File: src/rtl/ft_tx_pattern_gen_pkg.sv
// Shared types for the FT601 write-side traffic generator: pattern modes,
// FSM states and the header marker byte.
package ft_pkg;

  typedef enum logic [1:0] {
    BYTE_INC = 2'd0,
    WORD_INC = 2'd1,
    LFSR     = 2'd2,
    WALK1    = 2'd3
  } pattern_mode_t;

  typedef enum logic [2:0] {
    S_IDLE,
    S_HEADER,
    S_PAYLOAD,
    S_GAP,
    S_DONE
  } ft_state_t;

  localparam logic [7:0] HDR_MARKER = 8'hA5;

endpackage

File: src/rtl/ft_tx_pattern_gen_lfsr.sv
// Galois LFSR payload source; emits the current value and steps once per
// payload write, reloading the seed at the start of each run.
module ft_pattern_lfsr #(
  parameter int                DATA_W    = 32,
  parameter logic [DATA_W-1:0] LFSR_POLY = DATA_W'(32'h8020_0003),
  parameter logic [DATA_W-1:0] LFSR_SEED = DATA_W'(32'h0000_0001)
) (
  input  logic              wr_clk,
  input  logic              nrst,
  input  logic              load,
  input  logic              step,
  output logic [DATA_W-1:0] value
);

  // NOTE: sequential state always uses non-blocking assignments so every
  // register samples pre-edge values, matching real flip-flop behaviour.
  always_ff @(posedge wr_clk or negedge nrst) begin
    if (!nrst) begin
      value <= LFSR_SEED;
    end else if (load) begin
      value <= LFSR_SEED;
    end else if (step) begin
      value <= (value >> 1) ^ (value[0] ? LFSR_POLY : '0);
    end
  end

endmodule

File: src/rtl/ft_tx_pattern_gen.sv
// FT601 write-FIFO traffic source: header + BURST_LEN payload words per burst
// in one of four patterns, with optional idle gap and run statistics.
module ft_tx_pattern_gen
  import ft_pkg::*;
#(
  parameter int                DATA_W    = 32,
  parameter int                BURST_LEN = 256,
  parameter int                GAP_CYC   = 0,
  parameter logic [DATA_W-1:0] LFSR_POLY = DATA_W'(32'h8020_0003),
  parameter logic [DATA_W-1:0] LFSR_SEED = DATA_W'(32'h0000_0001)
) (
  input  logic              wr_clk,
  input  logic              nrst,
  input  logic              ft_ready,
  input  logic              start,
  input  logic              stop,
  input  logic [1:0]        mode,
  input  logic [15:0]       num_bursts,
  input  logic              wr_full,
  output logic              wr_en,
  output logic [DATA_W-1:0] wr_data,
  output logic              busy,
  output logic              done,
  output logic [31:0]       word_cnt,
  output logic [15:0]       burst_cnt
);

  localparam int BPW = DATA_W / 8;
  localparam int IW  = (BURST_LEN > 1) ? $clog2(BURST_LEN) : 1;
  localparam int GW  = (GAP_CYC > 1) ? $clog2(GAP_CYC) : 1;
  localparam int KW  = $clog2(DATA_W);

  ft_state_t         state;
  pattern_mode_t     mode_q;
  logic [15:0]       num_bursts_q;
  logic              stop_pend;
  logic [IW-1:0]     idx;
  logic [GW-1:0]     gap_cnt;
  logic [7:0]        byte_base;
  logic [DATA_W-1:0] word_val;
  logic [KW-1:0]     walk_k;
  logic [DATA_W-1:0] lfsr_val;
  logic [DATA_W-1:0] byte_word;
  logic [DATA_W-1:0] pay_word;
  logic              last_word;
  logic              last_burst;
  logic              start_ok;

  assign wr_en    = (state == S_HEADER || state == S_PAYLOAD) && ft_ready && !wr_full;
  assign busy     = !(state == S_IDLE || state == S_DONE);
  assign done     = (state == S_DONE);
  assign start_ok = start && !busy;

  assign last_word  = (idx == IW'(BURST_LEN - 1));
  // A stop arriving together with the final write still ends the run here.
  assign last_burst = ((num_bursts_q != 16'd0) &&
                       (({1'b0, burst_cnt} + 17'd1) == {1'b0, num_bursts_q})) ||
                      stop_pend || stop;

  ft_pattern_lfsr #(
    .DATA_W   (DATA_W),
    .LFSR_POLY(LFSR_POLY),
    .LFSR_SEED(LFSR_SEED)
  ) u_lfsr (
    .wr_clk(wr_clk),
    .nrst  (nrst),
    .load  (start_ok),
    .step  (wr_en && state == S_PAYLOAD),
    .value (lfsr_val)
  );

  // NOTE: every combinational output gets a default before the case so no
  // path leaves it unassigned, which would otherwise infer a latch.
  always_comb begin
    byte_word = '0;
    for (int i = 0; i < BPW; i++) begin
      byte_word[8*i +: 8] = byte_base + 8'(i);
    end
    pay_word = '0;
    case (mode_q)
      BYTE_INC: pay_word = byte_word;
      WORD_INC: pay_word = word_val;
      LFSR:     pay_word = lfsr_val;
      WALK1:    pay_word = {{(DATA_W-1){1'b0}}, 1'b1} << walk_k;
      default:  pay_word = '0;
    endcase
    wr_data = '0;
    case (state)
      S_HEADER:  wr_data = DATA_W'({HDR_MARKER, 6'b0, mode_q, burst_cnt});
      S_PAYLOAD: wr_data = pay_word;
      default:   wr_data = '0;
    endcase
  end

  always_ff @(posedge wr_clk or negedge nrst) begin
    if (!nrst) begin
      state        <= S_IDLE;
      mode_q       <= BYTE_INC;
      num_bursts_q <= '0;
      stop_pend    <= 1'b0;
      idx          <= '0;
      gap_cnt      <= '0;
      byte_base    <= '0;
      word_val     <= '0;
      walk_k       <= '0;
      word_cnt     <= '0;
      burst_cnt    <= '0;
    end else begin
      case (state)
        S_IDLE, S_DONE: begin
          if (start) begin
            state        <= S_HEADER;
            mode_q       <= pattern_mode_t'(mode);
            num_bursts_q <= num_bursts;
            stop_pend    <= stop;
            idx          <= '0;
            gap_cnt      <= '0;
            byte_base    <= '0;
            word_val     <= '0;
            walk_k       <= '0;
            word_cnt     <= '0;
            burst_cnt    <= '0;
          end
        end
        S_HEADER: begin
          if (stop) stop_pend <= 1'b1;
          if (wr_en) begin
            word_cnt <= word_cnt + 32'd1;
            idx      <= '0;
            state    <= S_PAYLOAD;
          end
        end
        S_PAYLOAD: begin
          if (stop) stop_pend <= 1'b1;
          if (wr_en) begin
            word_cnt  <= word_cnt + 32'd1;
            byte_base <= byte_base + 8'(BPW);
            word_val  <= word_val + 1'b1;
            walk_k    <= (walk_k == KW'(DATA_W - 1)) ? '0 : walk_k + 1'b1;
            if (last_word) begin
              idx     <= '0;
              gap_cnt <= '0;
              if (burst_cnt != 16'hFFFF) burst_cnt <= burst_cnt + 16'd1;
              if (last_burst)       state <= S_DONE;
              else if (GAP_CYC > 0) state <= S_GAP;
              else                  state <= S_HEADER;
            end else begin
              idx <= idx + 1'b1;
            end
          end
        end
        S_GAP: begin
          if (stop) stop_pend <= 1'b1;
          if (gap_cnt == GW'(GAP_CYC - 1)) begin
            state <= (stop_pend || stop) ? S_DONE : S_HEADER;
          end else begin
            gap_cnt <= gap_cnt + 1'b1;
          end
        end
        default: state <= S_IDLE;
      endcase
    end
  end

endmodule
File: config.mk
export PLATFORM = asap7
export DESIGN_NAME = ft_tx_pattern_gen
export DESIGN_NICKNAME = d
export VERILOG_FILES = /design/src/rtl/ft_tx_pattern_gen_pkg.sv /design/src/rtl/ft_tx_pattern_gen_lfsr.sv /design/src/rtl/ft_tx_pattern_gen.sv
export SDC_FILE = /design/constraint.sdc
export NUM_CORES = 1
export LEC_CHECK = 0
export BUFFER_PORTS_ARGS = -buffer_cell BUFx2_ASAP7_75t_R
export CAP_MARGIN = 20
export CORE_MARGIN = 1
export CORE_UTILIZATION = 60
export CORNER = BC
export DETAILED_ROUTE_END_ITERATION = 16
export PLACE_DENSITY = 0.82
export SLEW_MARGIN = 20
export SYNTH_ARGS = -nofsm -noshare
export SYNTH_HDL_FRONTEND = slang
export SYNTH_SLANG_ARGS = --single-unit
File: constraint.sdc
# times in ps, capacitances in fF
create_clock -name wr_clk -period 310 [get_ports wr_clk]
set_input_delay 31 -clock wr_clk [delete_from_list [all_inputs] [get_ports wr_clk]]
set_output_delay 31 -clock wr_clk [all_outputs]
set_load 3 [all_outputs]
File: asap7_excerpts/config.mk
# Some lines of asap7/config.mk
# A value set with ?= is a default, which the design's own settings replace.
export DONT_USE_CELLS          = *x1p*_ASAP7* *xp*_ASAP7*
export DONT_USE_CELLS          += SDF* ICG*
export IO_PLACER_H             ?= M4
export IO_PLACER_V             ?= M5
export MIN_ROUTING_LAYER       ?= M2
export MIN_CLK_ROUTING_LAYER   ?= M4
export MAX_ROUTING_LAYER       ?= M7
File: asap7_excerpts/tech.lef
# Some lines of asap7/lef/asap7_tech_1x_201209.lef
LAYER M1
  TYPE ROUTING ;
  DIRECTION VERTICAL ;
  PITCH 0.036 ;
  WIDTH 0.018 ;
END M1
LAYER M2
  TYPE ROUTING ;
  DIRECTION HORIZONTAL ;
  WIDTH 0.018 ;
  PITCH 0.045 0.036 ;
END M2
LAYER M3
  TYPE ROUTING ;
  DIRECTION VERTICAL ;
  PITCH 0.036 ;
  WIDTH 0.018 ;
END M3
LAYER M4
  TYPE ROUTING ;
  DIRECTION HORIZONTAL ;
  PITCH 0.048 ;
  WIDTH 0.024 ;
END M4
LAYER M5
  TYPE ROUTING ;
  DIRECTION VERTICAL ;
  PITCH 0.048 ;
  WIDTH 0.024 ;
END M5
LAYER M6
  TYPE ROUTING ;
  DIRECTION HORIZONTAL ;
  PITCH 0.064 ;
  WIDTH 0.032 ;
END M6
LAYER M7
  TYPE ROUTING ;
  DIRECTION VERTICAL ;
  PITCH 0.064 ;
  WIDTH 0.032 ;
  TYPE ROUTING ;
  DIRECTION VERTICAL ;
END M7
# Some lines of asap7/lef/asap7sc7p5t_28_R_1x_220121a.lef
SITE asap7sc7p5t
  CLASS CORE ;
  SIZE 0.054 BY 0.270 ;
END asap7sc7p5t
File: asap7_excerpts/setRC.tcl
# Some lines of asap7/setRC.tcl
# kohm/um and fF/um, for estimates until the routed wires are extracted.
set_layer_rc -layer M2 -resistance 4.62311E-02 -capacitance 1.84542E-01
set_layer_rc -layer M3 -resistance 3.63251E-02 -capacitance 1.53955E-01
set_layer_rc -layer M4 -resistance 2.03083E-02 -capacitance 1.89434E-01
set_layer_rc -layer M5 -resistance 1.93005E-02 -capacitance 1.71593E-01
set_layer_rc -layer M6 -resistance 1.18619E-02 -capacitance 1.76146E-01
set_layer_rc -layer M7 -resistance 1.25311E-02 -capacitance 1.47030E-01
set_wire_rc -signal -resistance 3.23151E-02 -capacitance 1.73323E-01
set_wire_rc -clock -resistance 5.13971E-02 -capacitance 1.44549E-01
File: asap7_excerpts/cells.lib
/* An excerpt, not the whole library; the values are those that the flow read. It holds, for a
   selection of cell families, the type with the most total area after synthesis (run 1). It also
   covers part of the worst setup path after layout (run 1). Some of that path's arcs have their
   delay table, in full. The other tables are samples, cut to their first index points. All files
   have the units and conditions of the first. Everything else is left out. */
/* asap7/lib/NLDM/asap7sc7p5t_AO_RVT_FF_nldm_211120.lib.gz */
library (asap7sc7p5t_AO_RVT_FF_nldm_211120) {
  delay_model : table_lookup;
  capacitive_load_unit (1,ff);
  leakage_power_unit : "1pW";
  time_unit : "1ps";
  voltage_unit : "1V";
  input_threshold_pct_fall : 50;
  input_threshold_pct_rise : 50;
  nom_temperature : 0;
  nom_voltage : 0.77;
  output_threshold_pct_fall : 50;
  output_threshold_pct_rise : 50;
  slew_lower_threshold_pct_fall : 10;
  slew_lower_threshold_pct_rise : 10;
  slew_upper_threshold_pct_fall : 90;
  slew_upper_threshold_pct_rise : 90;
  operating_conditions (PVT_0P77V_0C) {
    process : 1;
    temperature : 0;
    voltage : 0.77;
  }
  cell (AO21x1_ASAP7_75t_R) {
    area : 0.08748;
    leakage_power () {
      value : 82.0151;
    }
    pin (Y) {
      direction : output;
      function : "(A1 * A2) + (B)";
    }
    pin (A1) {
      direction : input;
      capacitance : 0.620008;
    }
    pin (A2) {
      direction : input;
      capacitance : 0.634173;
    }
    pin (B) {
      direction : input;
      capacitance : 0.634463;
    }
  }
}
/* asap7/lib/NLDM/asap7sc7p5t_OA_RVT_FF_nldm_211120.lib.gz */
library (asap7sc7p5t_OA_RVT_FF_nldm_211120) {
  lu_table_template (delay_template_7x7_x1) {
    variable_1 : input_net_transition;
    variable_2 : total_output_net_capacitance;
  }
  cell (OAI21x1_ASAP7_75t_R) {
    area : 0.11664;
    pin (Y) {
      direction : output;
      function : "(!A1 * !A2) + (!B)";
      timing () {
        related_pin : "A1";
        timing_sense : negative_unate;
        timing_type : combinational;
        cell_rise (delay_template_7x7_x1) {
          index_1 ("5, 10, 20, 40, 80, 160, 320");
          index_2 ("0.72, 1.44, 2.88, 5.76, 11.52, 23.04, 46.08");
          values ( \
            "7.6241, 9.54004, 13.247, 20.5936, 35.1885, 64.3767, 122.719", \
            "9.12952, 11.0154, 14.7337, 22.0504, 36.7651, 65.9289, 124.215", \
            "11.6419, 13.9745, 17.9575, 25.3339, 39.8842, 68.9281, 127.262", \
            "15.0582, 18.0923, 23.2044, 31.831, 46.4458, 75.3441, 133.735", \
            "19.9028, 23.8258, 30.5066, 41.588, 58.9753, 88.3953, 146.111", \
            "27.3357, 32.2726, 40.6349, 55.1452, 78.124, 113.971, 172.629", \
            "39.0794, 45.3435, 56.0742, 74.0835, 104.022, 150.002, 223.298" \
          );
        }
      }
    }
    pin (A1) {
      direction : input;
      capacitance : 1.23921;
    }
    pin (A2) {
      direction : input;
      capacitance : 1.07892;
    }
    pin (B) {
      direction : input;
      capacitance : 1.37889;
    }
  }
}
/* asap7/lib/NLDM/asap7sc7p5t_SIMPLE_RVT_FF_nldm_211120.lib.gz */
library (asap7sc7p5t_SIMPLE_RVT_FF_nldm_250407) {
  lu_table_template (delay_template_7x7) {
    variable_1 : input_net_transition;
    variable_2 : total_output_net_capacitance;
  }
  cell (AND3x1_ASAP7_75t_R) {
    area : 0.08748;
    pin (Y) {
      direction : output;
      function : "(A * B * C)";
      timing () {
        related_pin : "C";
        timing_sense : positive_unate;
        timing_type : combinational;
        cell_rise (delay_template_7x7) {
          index_1 ("5, 10, 20, 40, 80, 160, 320");
          index_2 ("0.72, 1.44, 2.88, 5.76, 11.52, 23.04, 46.08");
          values ( \
            "17.1344, 19.7394, 24.1915, 32.1907, 47.435, 77.6336, 137.918", \
            "17.804, 20.4043, 24.8589, 32.8505, 48.1122, 78.3154, 138.603", \
            "19.0026, 21.6116, 26.0782, 34.0846, 49.3432, 79.5548, 139.834", \
            "20.7297, 23.4116, 27.9541, 36.0842, 51.4143, 81.6178, 141.896", \
            "23.4045, 26.1564, 30.7353, 38.9204, 54.353, 84.6764, 144.965", \
            "27.0181, 29.9648, 34.7576, 43.1155, 58.604, 88.9535, 149.403", \
            "31.4445, 34.7351, 39.9432, 48.6956, 64.5387, 95.1238, 155.654" \
          );
        }
      }
    }
    pin (A) {
      direction : input;
      capacitance : 0.653322;
    }
    pin (B) {
      direction : input;
      capacitance : 0.612447;
    }
    pin (C) {
      direction : input;
      capacitance : 0.645417;
    }
  }
  cell (NAND2x1_ASAP7_75t_R) {
    area : 0.08748;
    cell_leakage_power : 73.0228;
    leakage_power () {
      value : 73.0228;
    }
    pin (Y) {
      direction : output;
      function : "(!A) + (!B)";
    }
    pin (A) {
      direction : input;
      capacitance : 1.07898;
    }
    pin (B) {
      direction : input;
      capacitance : 1.08055;
    }
  }
}
/* asap7/lib/NLDM/asap7sc7p5t_SEQ_RVT_FF_nldm_220123.lib */
library (asap7sc7p5t_SEQ_RVT_FF_nldm_220123) {
  power_lut_template (passive_power_template_7x1) {
    variable_1 : input_transition_time;
  }
  cell (DFFASRHQNx1_ASAP7_75t_R) {
    area : 0.37908;
    leakage_power () {
      value : 190.671;
    }
    pin (QN) {
      direction : output;
      function : "IQN";
    }
    pin (CLK) {
      direction : input;
      capacitance : 0.503152;
      internal_power () {
        when : "(!D * !RESETN * !SETN * !QN)";
        rise_power (passive_power_template_7x1) {
          index_1 ("5, 10, 20");
          values ( \
            "0.3345, 0.32966, 0.324972" \
          );
        }
      }
    }
    pin (D) {
      direction : input;
      capacitance : 0.623429;
    }
    pin (RESETN) {
      direction : input;
      capacitance : 0.802909;
    }
    pin (SETN) {
      direction : input;
      capacitance : 1.16446;
    }
    ff (IQN,IQNN) {
      clear : "!SETN";
      clocked_on : "CLK";
      next_state : "!D";
      preset : "!RESETN";
    }
  }
}
# Use of the excerpt's cells after synthesis (run 1)
[synth_cells_by_type] lib_cell="DFFASRHQNx1" n=154 area_um2=58.378
[synth_cells_by_type] lib_cell="AO21x1" n=78 area_um2=6.823
[synth_cells_by_type] lib_cell="NAND2x1" n=68 area_um2=5.949
[synth_cells_by_type] lib_cell="AND3x1" n=48 area_um2=4.199
[synth_cells_by_type] lib_cell="OAI21x1" n=36 area_um2=4.199
[synth_cells_by_type] lib_cell="types not in the excerpt (35)" n=586 area_um2=57.751
[synth_cells_by_type] lib_cell="total" n=970 area_um2=137.300

# Cell delays on the worst setup path of the routed design (run 1)
# With extracted wires. A load is pins plus wire; the timer also models wire resistance, so a delay can differ from the table's value at that load.
[layout_path_start] kind="flip-flop to output port" launch_clock_arrival_ps=61.6
[layout_arcs] lib_cell="DFFASRHQNx1" arc="CLK -> QN" edges="rise -> fall" input_wire_delay_ps=0.0 input_transition_ps=11.9 fanout=7 load_fF=7.62 arc_delay_ps=63.2 out_arrival_ps=124.8
[layout_arcs] lib_cell="INVx1" arc="A -> Y" edges="fall -> rise" input_wire_delay_ps=0.7 input_transition_ps=51.5 fanout=4 load_fF=3.58 arc_delay_ps=25.8 out_arrival_ps=151.3
[layout_arcs] lib_cell="AND3x1" arc="C -> Y" edges="rise -> rise" input_wire_delay_ps=0.4 input_transition_ps=33.7 fanout=4 load_fF=2.97 arc_delay_ps=27.5 out_arrival_ps=179.2
[layout_arcs] lib_cell="BUFx3" arc="A -> Y" edges="rise -> rise" input_wire_delay_ps=0.3 input_transition_ps=22.7 fanout=24 load_fF=19.24 arc_delay_ps=31.3 out_arrival_ps=210.8
[layout_arcs] lib_cell="NAND2x1" arc="B -> Y" edges="rise -> fall" input_wire_delay_ps=3.0 input_transition_ps=45.6 fanout=3 load_fF=3.85 arc_delay_ps=20.7 out_arrival_ps=234.5
[layout_arcs] lib_cell="OAI21x1" arc="A1 -> Y" edges="fall -> rise" input_wire_delay_ps=0.2 input_transition_ps=28.9 fanout=1 load_fF=1.27 arc_delay_ps=15.1 out_arrival_ps=249.8
[layout_arcs] lib_cell="BUFx2" arc="A -> Y" edges="rise -> rise" input_wire_delay_ps=0.2 input_transition_ps=18.0 fanout=1 load_fF=3.24 arc_delay_ps=19.2 out_arrival_ps=269.3
[layout_capture] t_arrival_ps=269.6 required_ps=279.0 slack_ps=9.4

==> results of run 1 <==
-- cell type report --
cell class | count | area, um^2 | area share
flip-flops and latches | 154 | 58.38 | 0.3580
inverters | 101 | 4.432 | 0.02718
clock buffers | 19 | 3.674 | 0.02253
multi-input cells | 654 | 69.87 | 0.4285
well taps | 110 | 3.208 | 0.01967
clock inverters | 13 | 1.910 | 0.01171
repair buffers | 187 | 14.86 | 0.09111
tie cells | 154 | 6.736 | 0.04131
-- Yosys cell counts, types with 2 or more instances --
cell	number
INVx1	100
AND5x1	5
BUFx3	5
DFFASRHQNx1	154
OR4x1	27
OR2x2	34
AO22x1	3
BUFx6f	2
AO21x1	78
AO211x2	2
XOR2x2	19
OR5x1	17
XNOR2x2	35
OA211x2	32
BUFx2	53
AND3x1	48
XNOR2x1	3
OR3x1	53
AND4x1	9
AOI21x1	4
AND2x2	39
OAI21x1	36
NAND2x1	68
AOI211x1	2
NOR2x1	38
OA222x2	25
OAI22x1	13
AO32x1	14
OA21x2	41
-- metrics by stage --
stage | utilization | cell area, um^2 | hold slack [ps] | power (mW) | cells
5_1_grt | 0.7288 | 163.1 | 0.6216 | 3.187 | 1392
6_report | 0.7288 | 163.1 | 1.439 | 3.110 | 1392
2_1_floorplan | - | 144.0 | 5.208 | 2.138 | 1123
4_1_cts | 0.7271 | 162.7 | 2.268 | 3.081 | 1388
3_5_place_dp | 0.6870 | 153.7 | 42.48 | 2.363 | 1312
3_3_place_gp | 0.6870 | 153.7 | 42.18 | 2.352 | 1312
-- what timing repair did --
action,4_1_cts,5_1_grt
pin swaps,0,0
gates resized for setup,1,0
setup buffers,3,3
hold buffers,41,1
hold endpoints to repair,52,1
endpoints found under the setup margin,25,2
-- registers in the layout, summed over array words and instances (netlist names) --
register,count
u_lfsr.value,32
word_cnt,32
word_val,32
burst_cnt,16
num_bursts_q,16
idx,8
byte_base,6
walk_k,5
state,3
mode_q,2
gap_cnt,1
stop_pend,1
-- metal layers --
layer,vias to the layer above,GRT usage,part of all wire
M7,-,0.0003831,0.00031
M6,2,0,0.00063
M5,4,0.02903,0.027
M4,105,0.03384,0.15
M3,1016,0.2527,0.50
M2,5979,0.3152,0.33
M1,3855,-,-
-- how the worst max path moves through the flow --
stage	slack, ps	cells past startpoint	end	startpoint
2_1_floorplan	36	9	word_val[28]$_DFFE_PN0P_	state[1]$_DFFE_PN0P_
3_3_place_gp	30	7	word_val[21]$_DFFE_PN0P_	word_val[0]$_DFFE_PN0P_
3_5_place_dp	26	7	word_val[21]$_DFFE_PN0P_	word_val[0]$_DFFE_PN0P_
4_1_cts	0.9	6	wr_data[17]	mode_q[1]$_DFFE_PN0P_
5_1_grt	1	6	wr_data[22]	state[1]$_DFFE_PN0P_
6_report	9	6	wr_data[22]	state[1]$_DFFE_PN0P_
-- cell usage in the layout (no fill, tap or decap), drive strengths merged, types with 28 or more instances in the layout --
master and instances:
AND2 40, AND3 48, AO21 79, BUF 206, DFFASRHQN 154, INV 111
NAND2 69, NOR2 38, OA21 41, OA211 32, OAI21 36, OR2 34
OR3 53, OR4 28, TIEHI 154, XNOR2 38
-- power groups by stage --
stage,combinational [mW],clock (mW),sequential [mW]
2_1_floorplan,1.23,0,0.904
3_3_place_gp,1.40,0,0.949
3_5_place_dp,1.41,0,0.950
4_1_cts,1.45,0.695,0.932
5_1_grt,1.54,0.714,0.934
6_report,1.49,0.693,0.925
-- cell families after synthesis --
logic type	Yosys count	share of synthesized area
flops	154	0.4252
buf+inv	161	0.06573
simple gates	342	0.2280
other cells	1	0.0003186
compound gates	255	0.2139
xor+xnor	57	0.06690
-- critical path: cells and delay by family, from the launching register on --
family | cells | cell delay [ps]
buf+inv | 3 | 76
compound gates | 1 | 15
flops | 1 | 63
simple gates | 2 | 48
==> impl_metrics.env, run 1 <==
export IMPL_area_growth_pct=18.76
export IMPL_route_detailed_drc=0
export IMPL_start_util=0.6137
export IMPL_final_nets=1293
export IMPL_maxSlewHeadroom=0.5577
export IMPL_slowest_delay_ps=63
export IMPL_worstHoldStart="num_bursts[2]"
export IMPL_rr_worst_depth=6
export IMPL_route_layer_m2_wl_mm=1.045
export IMPL_final_layout_size_suffix_gt1_frac=0.3541
export IMPL_vias_per_cell=7.874
export IMPL_setup_slack_ps=9.354
export IMPL_netSwitchingPower_mw=1.299
export IMPL_p_comb_frac=0.480
export IMPL_dr_first_iter_drc_count=316
export IMPL_die_h_um=17.13
export IMPL_slew_violations=0
export IMPL_hold_viol=0
export IMPL_place_port_buffers=106
export IMPL_rows=55
export IMPL_synth_area_leaders="DFFASRHQNx1 43%, AO21x1 5.0%, NAND2x1 4.3%"
export IMPL_crit_arrival_ps=270
export IMPL_worst_pin_slew_ps=141.5
export IMPL_grt_pass1_vias=9477
export IMPL_synth_warnings=1
export IMPL_wl_m3_mm=1.573
export IMPL_ys_seq_area_frac=0.4252
export IMPL_htree_levels=4
export IMPL_worstPathRequired_ps=279
export IMPL_grt_remaining_overflow=0
export IMPL_outcome="finished, final reports clean"
export IMPL_max_freq_ghz=3.326
export IMPL_async_reset_ff_frac=1.000
export IMPL_clockPowerShare=0.223
export IMPL_clock_skew_ps=5.637
export IMPL_track_usage=0.1282
export IMPL_cts_buffers_inserted=17
export IMPL_worst_setup_path_end_kind="output pin"
export IMPL_r2r_end="byte_base[3]$_DFFE_PN0P_"
export IMPL_die_area_um2=293.3
export IMPL_critPathSlowestCell="DFFASRHQNx1"
export IMPL_rsz0062_at_grt="no"
export IMPL_leakage_nw=85.01
export IMPL_synth_top_flop_cell="DFFASRHQNx1"
export IMPL_clk_latency_ps=65
export IMPL_internal_power_mw=1.811
export IMPL_power_density_nw_per_um2=19070
export IMPL_crit_path_max_fanout=24
export IMPL_dp_slack_ps=25.56
export IMPL_final_period_utilization=0.9698
export IMPL_clock_sinks=154
export IMPL_dp_hpwl_mm=2.297
export IMPL_cts_root_buf="BUFx4"
export IMPL_hp_class="input pin to flip-flop"
export IMPL_grt_pass1_wl_mm=4.924
export IMPL_cts_tree="built"
export IMPL_finalSetupViolCount=0
export IMPL_sequentialPowerShare=0.298
export IMPL_core_um2=223.7
export IMPL_critical_path_class="flip-flop to output pin"
export IMPL_crit_chain="INVx1, AND3x1, BUFx3, NAND2x1, OAI21x1, BUFx2"
export IMPL_whs_path_depth=4
export IMPL_holdPathEnd="num_bursts_q[2]$_DFFE_PN0P_"
export IMPL_timing_rr_start="state[1]$_DFFE_PN0P_"
export IMPL_ioPinCount=107
export IMPL_reg2reg_slack_ps=14
export IMPL_p_sw_frac=0.4178
export IMPL_fin_crit_ps=300.6
export IMPL_gp_congestion=0.6242
export IMPL_grt_max_degree=74
export IMPL_fin_setup_tns_ps=0
export IMPL_synth_cell_types=40
export IMPL_post_drt_wl_per_cell_um=2.282
export IMPL_n_antenna_cell=0
export IMPL_syn_cell_area_um2=137.3
export IMPL_synth_seq_cells=154
export IMPL_ant_nets=0
export IMPL_synth_cells=970
export IMPL_clockBufferDepth=2
export IMPL_clkTransAtPathRegs_ps=16
export IMPL_wl_m4_um=467
export IMPL_num_vias=10961
export IMPL_max_cap_violations=0
export IMPL_chipWidth_um=17.13
export IMPL_yosysTopAreaCell="DFFASRHQNx1"
export IMPL_synth_top_area_frac=0.4252
export IMPL_drt_pass1_iterations=4
export IMPL_crit_path_start_kind="flip-flop"
export IMPL_wl_mm=3.176
export IMPL_fill_cells=1144
export IMPL_syn_area_per_cell_um2=0.1415
export IMPL_vdd_drop_max_mv=6.249
(Power assumes the default switching activity.)
==> inputs of run 2 (changes only) <==
Settings changed: CORE_MARGIN 1 to default, PLACE_DENSITY 0.82 to 0.84.
==> run 2 against run 1 <==
Maximum frequency grew 2.6%. First-iteration DRC count shrank 12%. Utilization shrank 0.23 points. Non-clock buffer count shrank 7. Cell area shrank 0.31%. Routed wire length grew 2.0%. Via count shrank 0.26%. Die area is the same. Clock power grew 5.6%. Register-to-register slack gained 3 ps. Clock skew shrank 1.3 ps. Combinational power is essentially flat. Largest power group unchanged.
==> impl_metrics.env, run 2 (synthesis results as in run 1) <==
export IMPL_num_vias=10933
export IMPL_track_usage=0.1303
export IMPL_core_um2=223.7
export IMPL_netSwitchingPower_mw=1.307
export IMPL_drt_pass1_iterations=4
export IMPL_p_comb_frac=0.474
export IMPL_start_util=0.6137
export IMPL_slew_violations=0
export IMPL_ioPinCount=107
export IMPL_dr_first_iter_drc_count=277
export IMPL_crit_path_max_fanout=7
export IMPL_htree_levels=4
export IMPL_vias_per_cell=7.894
export IMPL_vdd_drop_max_mv=8.344
export IMPL_crit_arrival_ps=341
export IMPL_clock_sinks=154
export IMPL_final_layout_size_suffix_gt1_frac=0.3514
export IMPL_dp_cells=1308
export IMPL_instances_no_fill=1385
export IMPL_route_detailed_drc=0
export IMPL_outcome="finished, final reports clean"
export IMPL_wl_m4_um=500
export IMPL_clkTransAtPathRegs_ps=13
export IMPL_final_nets=1286
export IMPL_grt_remaining_overflow=0
export IMPL_leakage_nw=84.49
export IMPL_hp_class="input pin to asynchronous set/reset pin"
export IMPL_chipWidth_um=17.13
export IMPL_crit_chain="OR4x1, OR5x1, AO21x2, OR2x2, OR5x1, XOR2x2, AND2x2"
export IMPL_cts_root_buf="BUFx4"
export IMPL_sequentialPowerShare=0.292
export IMPL_wl_m3_mm=1.602
export IMPL_final_period_utilization=0.9454
export IMPL_grt_pass1_wl_mm=4.957
export IMPL_crit_top_cell="OR5x1"
export IMPL_r2r_end="word_val[29]$_DFFE_PN0P_"
export IMPL_internal_power_mw=1.833
export IMPL_grt_max_degree=67
export IMPL_top_regs="u_lfsr.value x32, word_cnt x32, word_val x32"
export IMPL_wl_mm=3.238
export IMPL_n_antenna_cell=0
export IMPL_clockBufferDepth=2
export IMPL_layout_common_cells="154 x DFFASRHQNx1, 154 x TIEHIx1, 145 x BUFx2, 99 x INVx1, 78 x AO21x1"
export IMPL_dp_hpwl_mm=2.355
export IMPL_critPathSlowestCell="DFFASRHQNx1"
export IMPL_power_density_nw_per_um2=19320
export IMPL_maxSlewHeadroom=0.6037
export IMPL_cts_buffers_inserted=17
export IMPL_die_area_um2=293.3
export IMPL_slowest_delay_ps=55
export IMPL_fin_crit_ps=293.1
export IMPL_route_layer_m2_wl_mm=1.048
export IMPL_timing_rr_start="word_val[0]$_DFFE_PN0P_"
export IMPL_hold_viol=0
export IMPL_post_drt_wl_per_cell_um=2.338
export IMPL_cts_tree="built"
export IMPL_clock_skew_ps=4.306
export IMPL_crit_path_start_kind="flip-flop"
export IMPL_gp_congestion=0.5881
export IMPL_rr_worst_depth=7
export IMPL_grt_pass1_vias=9325
export IMPL_max_freq_ghz=3.412
export IMPL_clk_latency_ps=63
export IMPL_routed_top_layer="M5"
export IMPL_place_port_buffers=106
export IMPL_area_growth_pct=18.39
export IMPL_worst_setup_path_end_kind="flip-flop"
export IMPL_reg2reg_slack_ps=17
export IMPL_total_power_mw=3.140
export IMPL_rsz0062_at_grt="no"
export IMPL_die_h_um=17.13
export IMPL_fin_setup_tns_ps=0
export IMPL_p_sw_frac=0.4161
export IMPL_ant_nets=0
export IMPL_rows=55
export IMPL_finalSetupViolCount=0
export IMPL_worstPathRequired_ps=358
export IMPL_max_cap_violations=0
export IMPL_clockPowerShare=0.233
export IMPL_critical_path_class="flip-flop to flip-flop"
export IMPL_worst_pin_slew_ps=126.8
run 2: changes by cell type in the layout (fill, tap and decap cells not counted), sizes merged:
| cell | change |
|---|---|
| BUF | -6 |
| INV | -1 |
run 2: metrics by stage:
step	util	setup WS, ps	hold slack [ps]	area [um^2]
final	0.7266	16.92	1.425	162.6
after global routing	0.7266	12.26	0.3604	162.6
after CTS	0.7255	0.2213	0.7777	162.3
after detailed placement	0.6844	21.36	45.90	153.1
after global placement	0.6844	24.40	45.73	153.1
after floorplan	-	35.78	5.208	144.0
run 2: metal layers:
layer,vias up,track usage
M1,3840,-
M2,5981,0.3167
M3,1006,0.2608
M4,106,0.03174
M5,0,0.03120
M6,0,0
M7,-,0
run 2: critical path, delay by kind of cell, from the launching register on:
kind,cells,cell delay [ps]
compound gates,1,30
flops,1,55
xor+xnor,1,26
simple gates,5,165
run 2: layout make-up:
cell class                 count  area (um^2)
inverter                     101        4.447
multi-input combinational    654        69.91
tie                          154        6.736
clock buffer                  20        4.068
clock inverter                12        1.823
tap                          110        3.208
fill                        1104        61.18
sequential                   154        58.38
timing repair buffer         180        13.98
run 2: how the worst max path moves through the flow:
stage / startpoint / end
detailed placement: state[0]$_DFFE_PN0P_ / word_val[28]$_DFFE_PN0P_
global route: state[1]$_DFFE_PN0P_ / wr_data[31]
floorplan: state[1]$_DFFE_PN0P_ / word_val[28]$_DFFE_PN0P_
CTS: state[1]$_DFFE_PN0P_ / wr_data[11]
global placement: state[0]$_DFFE_PN0P_ / word_val[28]$_DFFE_PN0P_
finish: word_val[0]$_DFFE_PN0P_ / word_val[29]$_DFFE_PN0P_
run 2: timing repair:
item / 4_1_cts / 5_1_grt
resized for setup: 2 / 0
endpoints found under the hold margin: 62 / 0
setup buffers: 3 / 2
cloned: 0 / 0
endpoints found under the setup margin: 25 / 16
hold buffers: 40 / 0
run 2: power by group through the flow:
stage | registers, mW | logic (mW) | clock network, mW
after CTS | 0.928 | 1.45 | 0.733
after detailed placement | 0.946 | 1.41 | 0
final | 0.918 | 1.49 | 0.732
after global placement | 0.945 | 1.40 | 0
after global routing | 0.926 | 1.54 | 0.754
after floorplan | 0.904 | 1.23 | 0
==> inputs of run 3 (changes only) <==
Settings changed: CORE_UTILIZATION 60 to 61, CTS_BUF_LIST from default to BUFx8_ASAP7_75t_R, PLACE_DENSITY 0.84 to 0.86.
==> run 3 against run 2 <==
The flow now finishes with violations (hold timing). Sequential cell count did not move. Via count shrank 0.69%. Highest routed layer is now M6. Routed wire length up 0.71%. Combinational power about the same. Non-clock buffer count fell by 26. First-iteration DRC count decreased by 5.8%. Register-to-register slack gained 4 ps. Largest cell class unchanged. Cell count decreased by 1.9%. Clock skew fell by 0.26 ps. Worst setup slack worse by 9.3 ps. Total power decreased by 4.7%. Critical path depth decreased by 1.
==> impl_metrics.env, run 3 (synthesis results as in run 1) <==
export IMPL_ioPinCount=107
export IMPL_core_um2=222.1
export IMPL_rsz0062_at_grt="no"
export IMPL_final_period_utilization=0.9754
export IMPL_grt_max_degree=66
export IMPL_rr_worst_depth=7
export IMPL_cts_tree="built"
export IMPL_num_vias=10858
export IMPL_route_detailed_drc=0
export IMPL_area_growth_pct=15.89
export IMPL_reg2reg_slack_ps=21
export IMPL_clock_sinks=154
export IMPL_crit_path_start_kind="flip-flop"
export IMPL_chipWidth_um=17.00
export IMPL_m4_usage=0.03864
export IMPL_cts_root_buf="BUFx8"
export IMPL_vias_per_cell=7.990
export IMPL_use_m2=0.3150
export IMPL_hold_viol=2
export IMPL_n_antenna_cell=0
export IMPL_grt_pass1_vias=9549
export IMPL_outcome="finished, violations left"
export IMPL_total_power_mw=2.993
export IMPL_track_usage=0.1369
export IMPL_maxSlewHeadroom=0.5347
export IMPL_wl_mm=3.261
export IMPL_max_cap_violations=0
export IMPL_worstPathRequired_ps=279
export IMPL_vdd_drop_max_mv=9.706
export IMPL_post_drt_wl_per_cell_um=2.400
export IMPL_dr_first_iter_drc_count=261
export IMPL_gp_congestion=0.6237
export IMPL_ant_nets=0
export IMPL_die_area_um2=289.1
export IMPL_final_layout_size_suffix_gt1_frac=0.3363
export IMPL_final_nets=1260
export IMPL_wl_m4_um=506
export IMPL_power_density_nw_per_um2=18810
export IMPL_cts_buffers_inserted=17
export IMPL_hp_class="input pin to asynchronous set/reset pin"
export IMPL_wl_m3_mm=1.676
export IMPL_top_regs="u_lfsr.value x32, word_cnt x32, word_val x32"
export IMPL_rows=55
export IMPL_violations="hold timing"
export IMPL_crit_arrival_ps=271
export IMPL_route_layer_m2_wl_um=978
export IMPL_dp_hpwl_mm=2.395
export IMPL_worst_setup_path_end_kind="output pin"
export IMPL_drt_pass1_iterations=4
export IMPL_die_h_um=17.00
export IMPL_hold_ws_ps=-2.792
export IMPL_cts_resized=0
export IMPL_critical_path_class="flip-flop to output pin"
export IMPL_grt_pass1_wl_mm=4.984
export IMPL_clock_skew_ps=4.049
export IMPL_top_usage_layer="M2"
export IMPL_crit_path_max_fanout=32
export IMPL_leakage_nw=82.03
export IMPL_clockBufferDepth=2
export IMPL_start_util=0.6181
export IMPL_grt_use_m3=0.2849
export IMPL_finalSetupViolCount=0
export IMPL_worst_pin_slew_ps=148.9
export IMPL_max_freq_ghz=3.307
export IMPL_timing_rr_start="word_val[0]$_DFFE_PN0P_"
export IMPL_htree_levels=4
export IMPL_place_port_buffers=106
export IMPL_clkTransAtPathRegs_ps=13
export IMPL_grt_remaining_overflow=0
export IMPL_slew_violations=0
export IMPL_fin_crit_ps=302.4
export IMPL_fin_setup_tns_ps=0
export IMPL_r2r_end="word_val[29]$_DFFE_PN0P_"
export IMPL_clk_latency_ps=50
export IMPL_layout_common_cells="154 x DFFASRHQNx1, 154 x TIEHIx1, 120 x BUFx2, 101 x INVx1, 78 x AO21x1"
-- run 3: cell count changes in the layout (fill, tap and decap cells not counted), moves of 2 or more --
cell	change
BUFx10	-16
BUFx12	-3
BUFx2	-25
BUFx6f	-2
BUFx8	+18
INVx1	+2
INVx3	+3
-- run 3: final cells by class --
type                            instances  area [um^2]
Clock inverter                         14        1.385
Fill cell                            1123        63.01
Inverter                              101        4.432
Tap cell                              110        3.208
Clock buffer                           18        3.149
Tie cell                              154        6.736
Timing Repair Buffer                  154        11.96
Multi-Input combinational cell        654        69.87
Sequential cell                       154        58.38
-- run 3: what timing repair did --
item	4_1_cts	5_1_grt
endpoints found under the setup margin	0	3
hold endpoints to repair	15	0
setup buffers	0	3
hold buffers	15	0
-- run 3: through the flow --
step / std cells / area, um^2 / utilization / setup slack, ps
2_1_floorplan: 1123 / 144.0 / - / 35.78
3_3_place_gp: 1309 / 153.2 / 0.6898 / 29.15
3_5_place_dp: 1309 / 153.2 / 0.6898 / 26.12
4_1_cts: 1356 / 158.8 / 0.7151 / 5.659
5_1_grt: 1359 / 159.1 / 0.7163 / 4.224
6_report: 1359 / 159.1 / 0.7163 / 7.638
-- run 3: critical path: stages (launching register included) --
cell	delay (ps)
DFFASRHQNx1	59
BUFx3	26
AND3x1	30
BUFx3	35
NAND2x1	24
OAI21x1	17
BUFx2	20
-- run 3: report_power, final --
group / leakage, nW / internal [mW] / switching [mW]
sequential: 16.0 / 0.742 / 0.191
combinational: 62.4 / 0.680 / 0.779
clock: 3.60 / 0.288 / 0.311
total: 82.0 / 1.71 / 1.28
-- run 3: worst max path at each step --
stage / start / to / slack (ps) / depth (start not counted)
floorplan: state[1]$_DFFE_PN0P_ / word_val[28]$_DFFE_PN0P_ / 36 / 9
global placement: word_val[0]$_DFFE_PN0P_ / word_val[29]$_DFFE_PN0P_ / 29 / 7
detailed placement: word_val[0]$_DFFE_PN0P_ / word_val[29]$_DFFE_PN0P_ / 26 / 7
CTS: state[1]$_DFFE_PN0P_ / wr_data[22] / 6 / 6
global route: state[0]$_DFFE_PN0P_ / wr_data[22] / 4 / 6
finish: state[0]$_DFFE_PN0P_ / wr_data[30] / 8 / 6
-- run 3: routing by layer --
| metal | vias up | part of all wire |
|---|---|---|
| M7 | - | 0 |
| M6 | 0 | 0.00061 |
| M5 | 4 | 0.030 |
| M4 | 111 | 0.16 |
| M3 | 1042 | 0.51 |
| M2 | 5912 | 0.30 |
| M1 | 3789 | - |
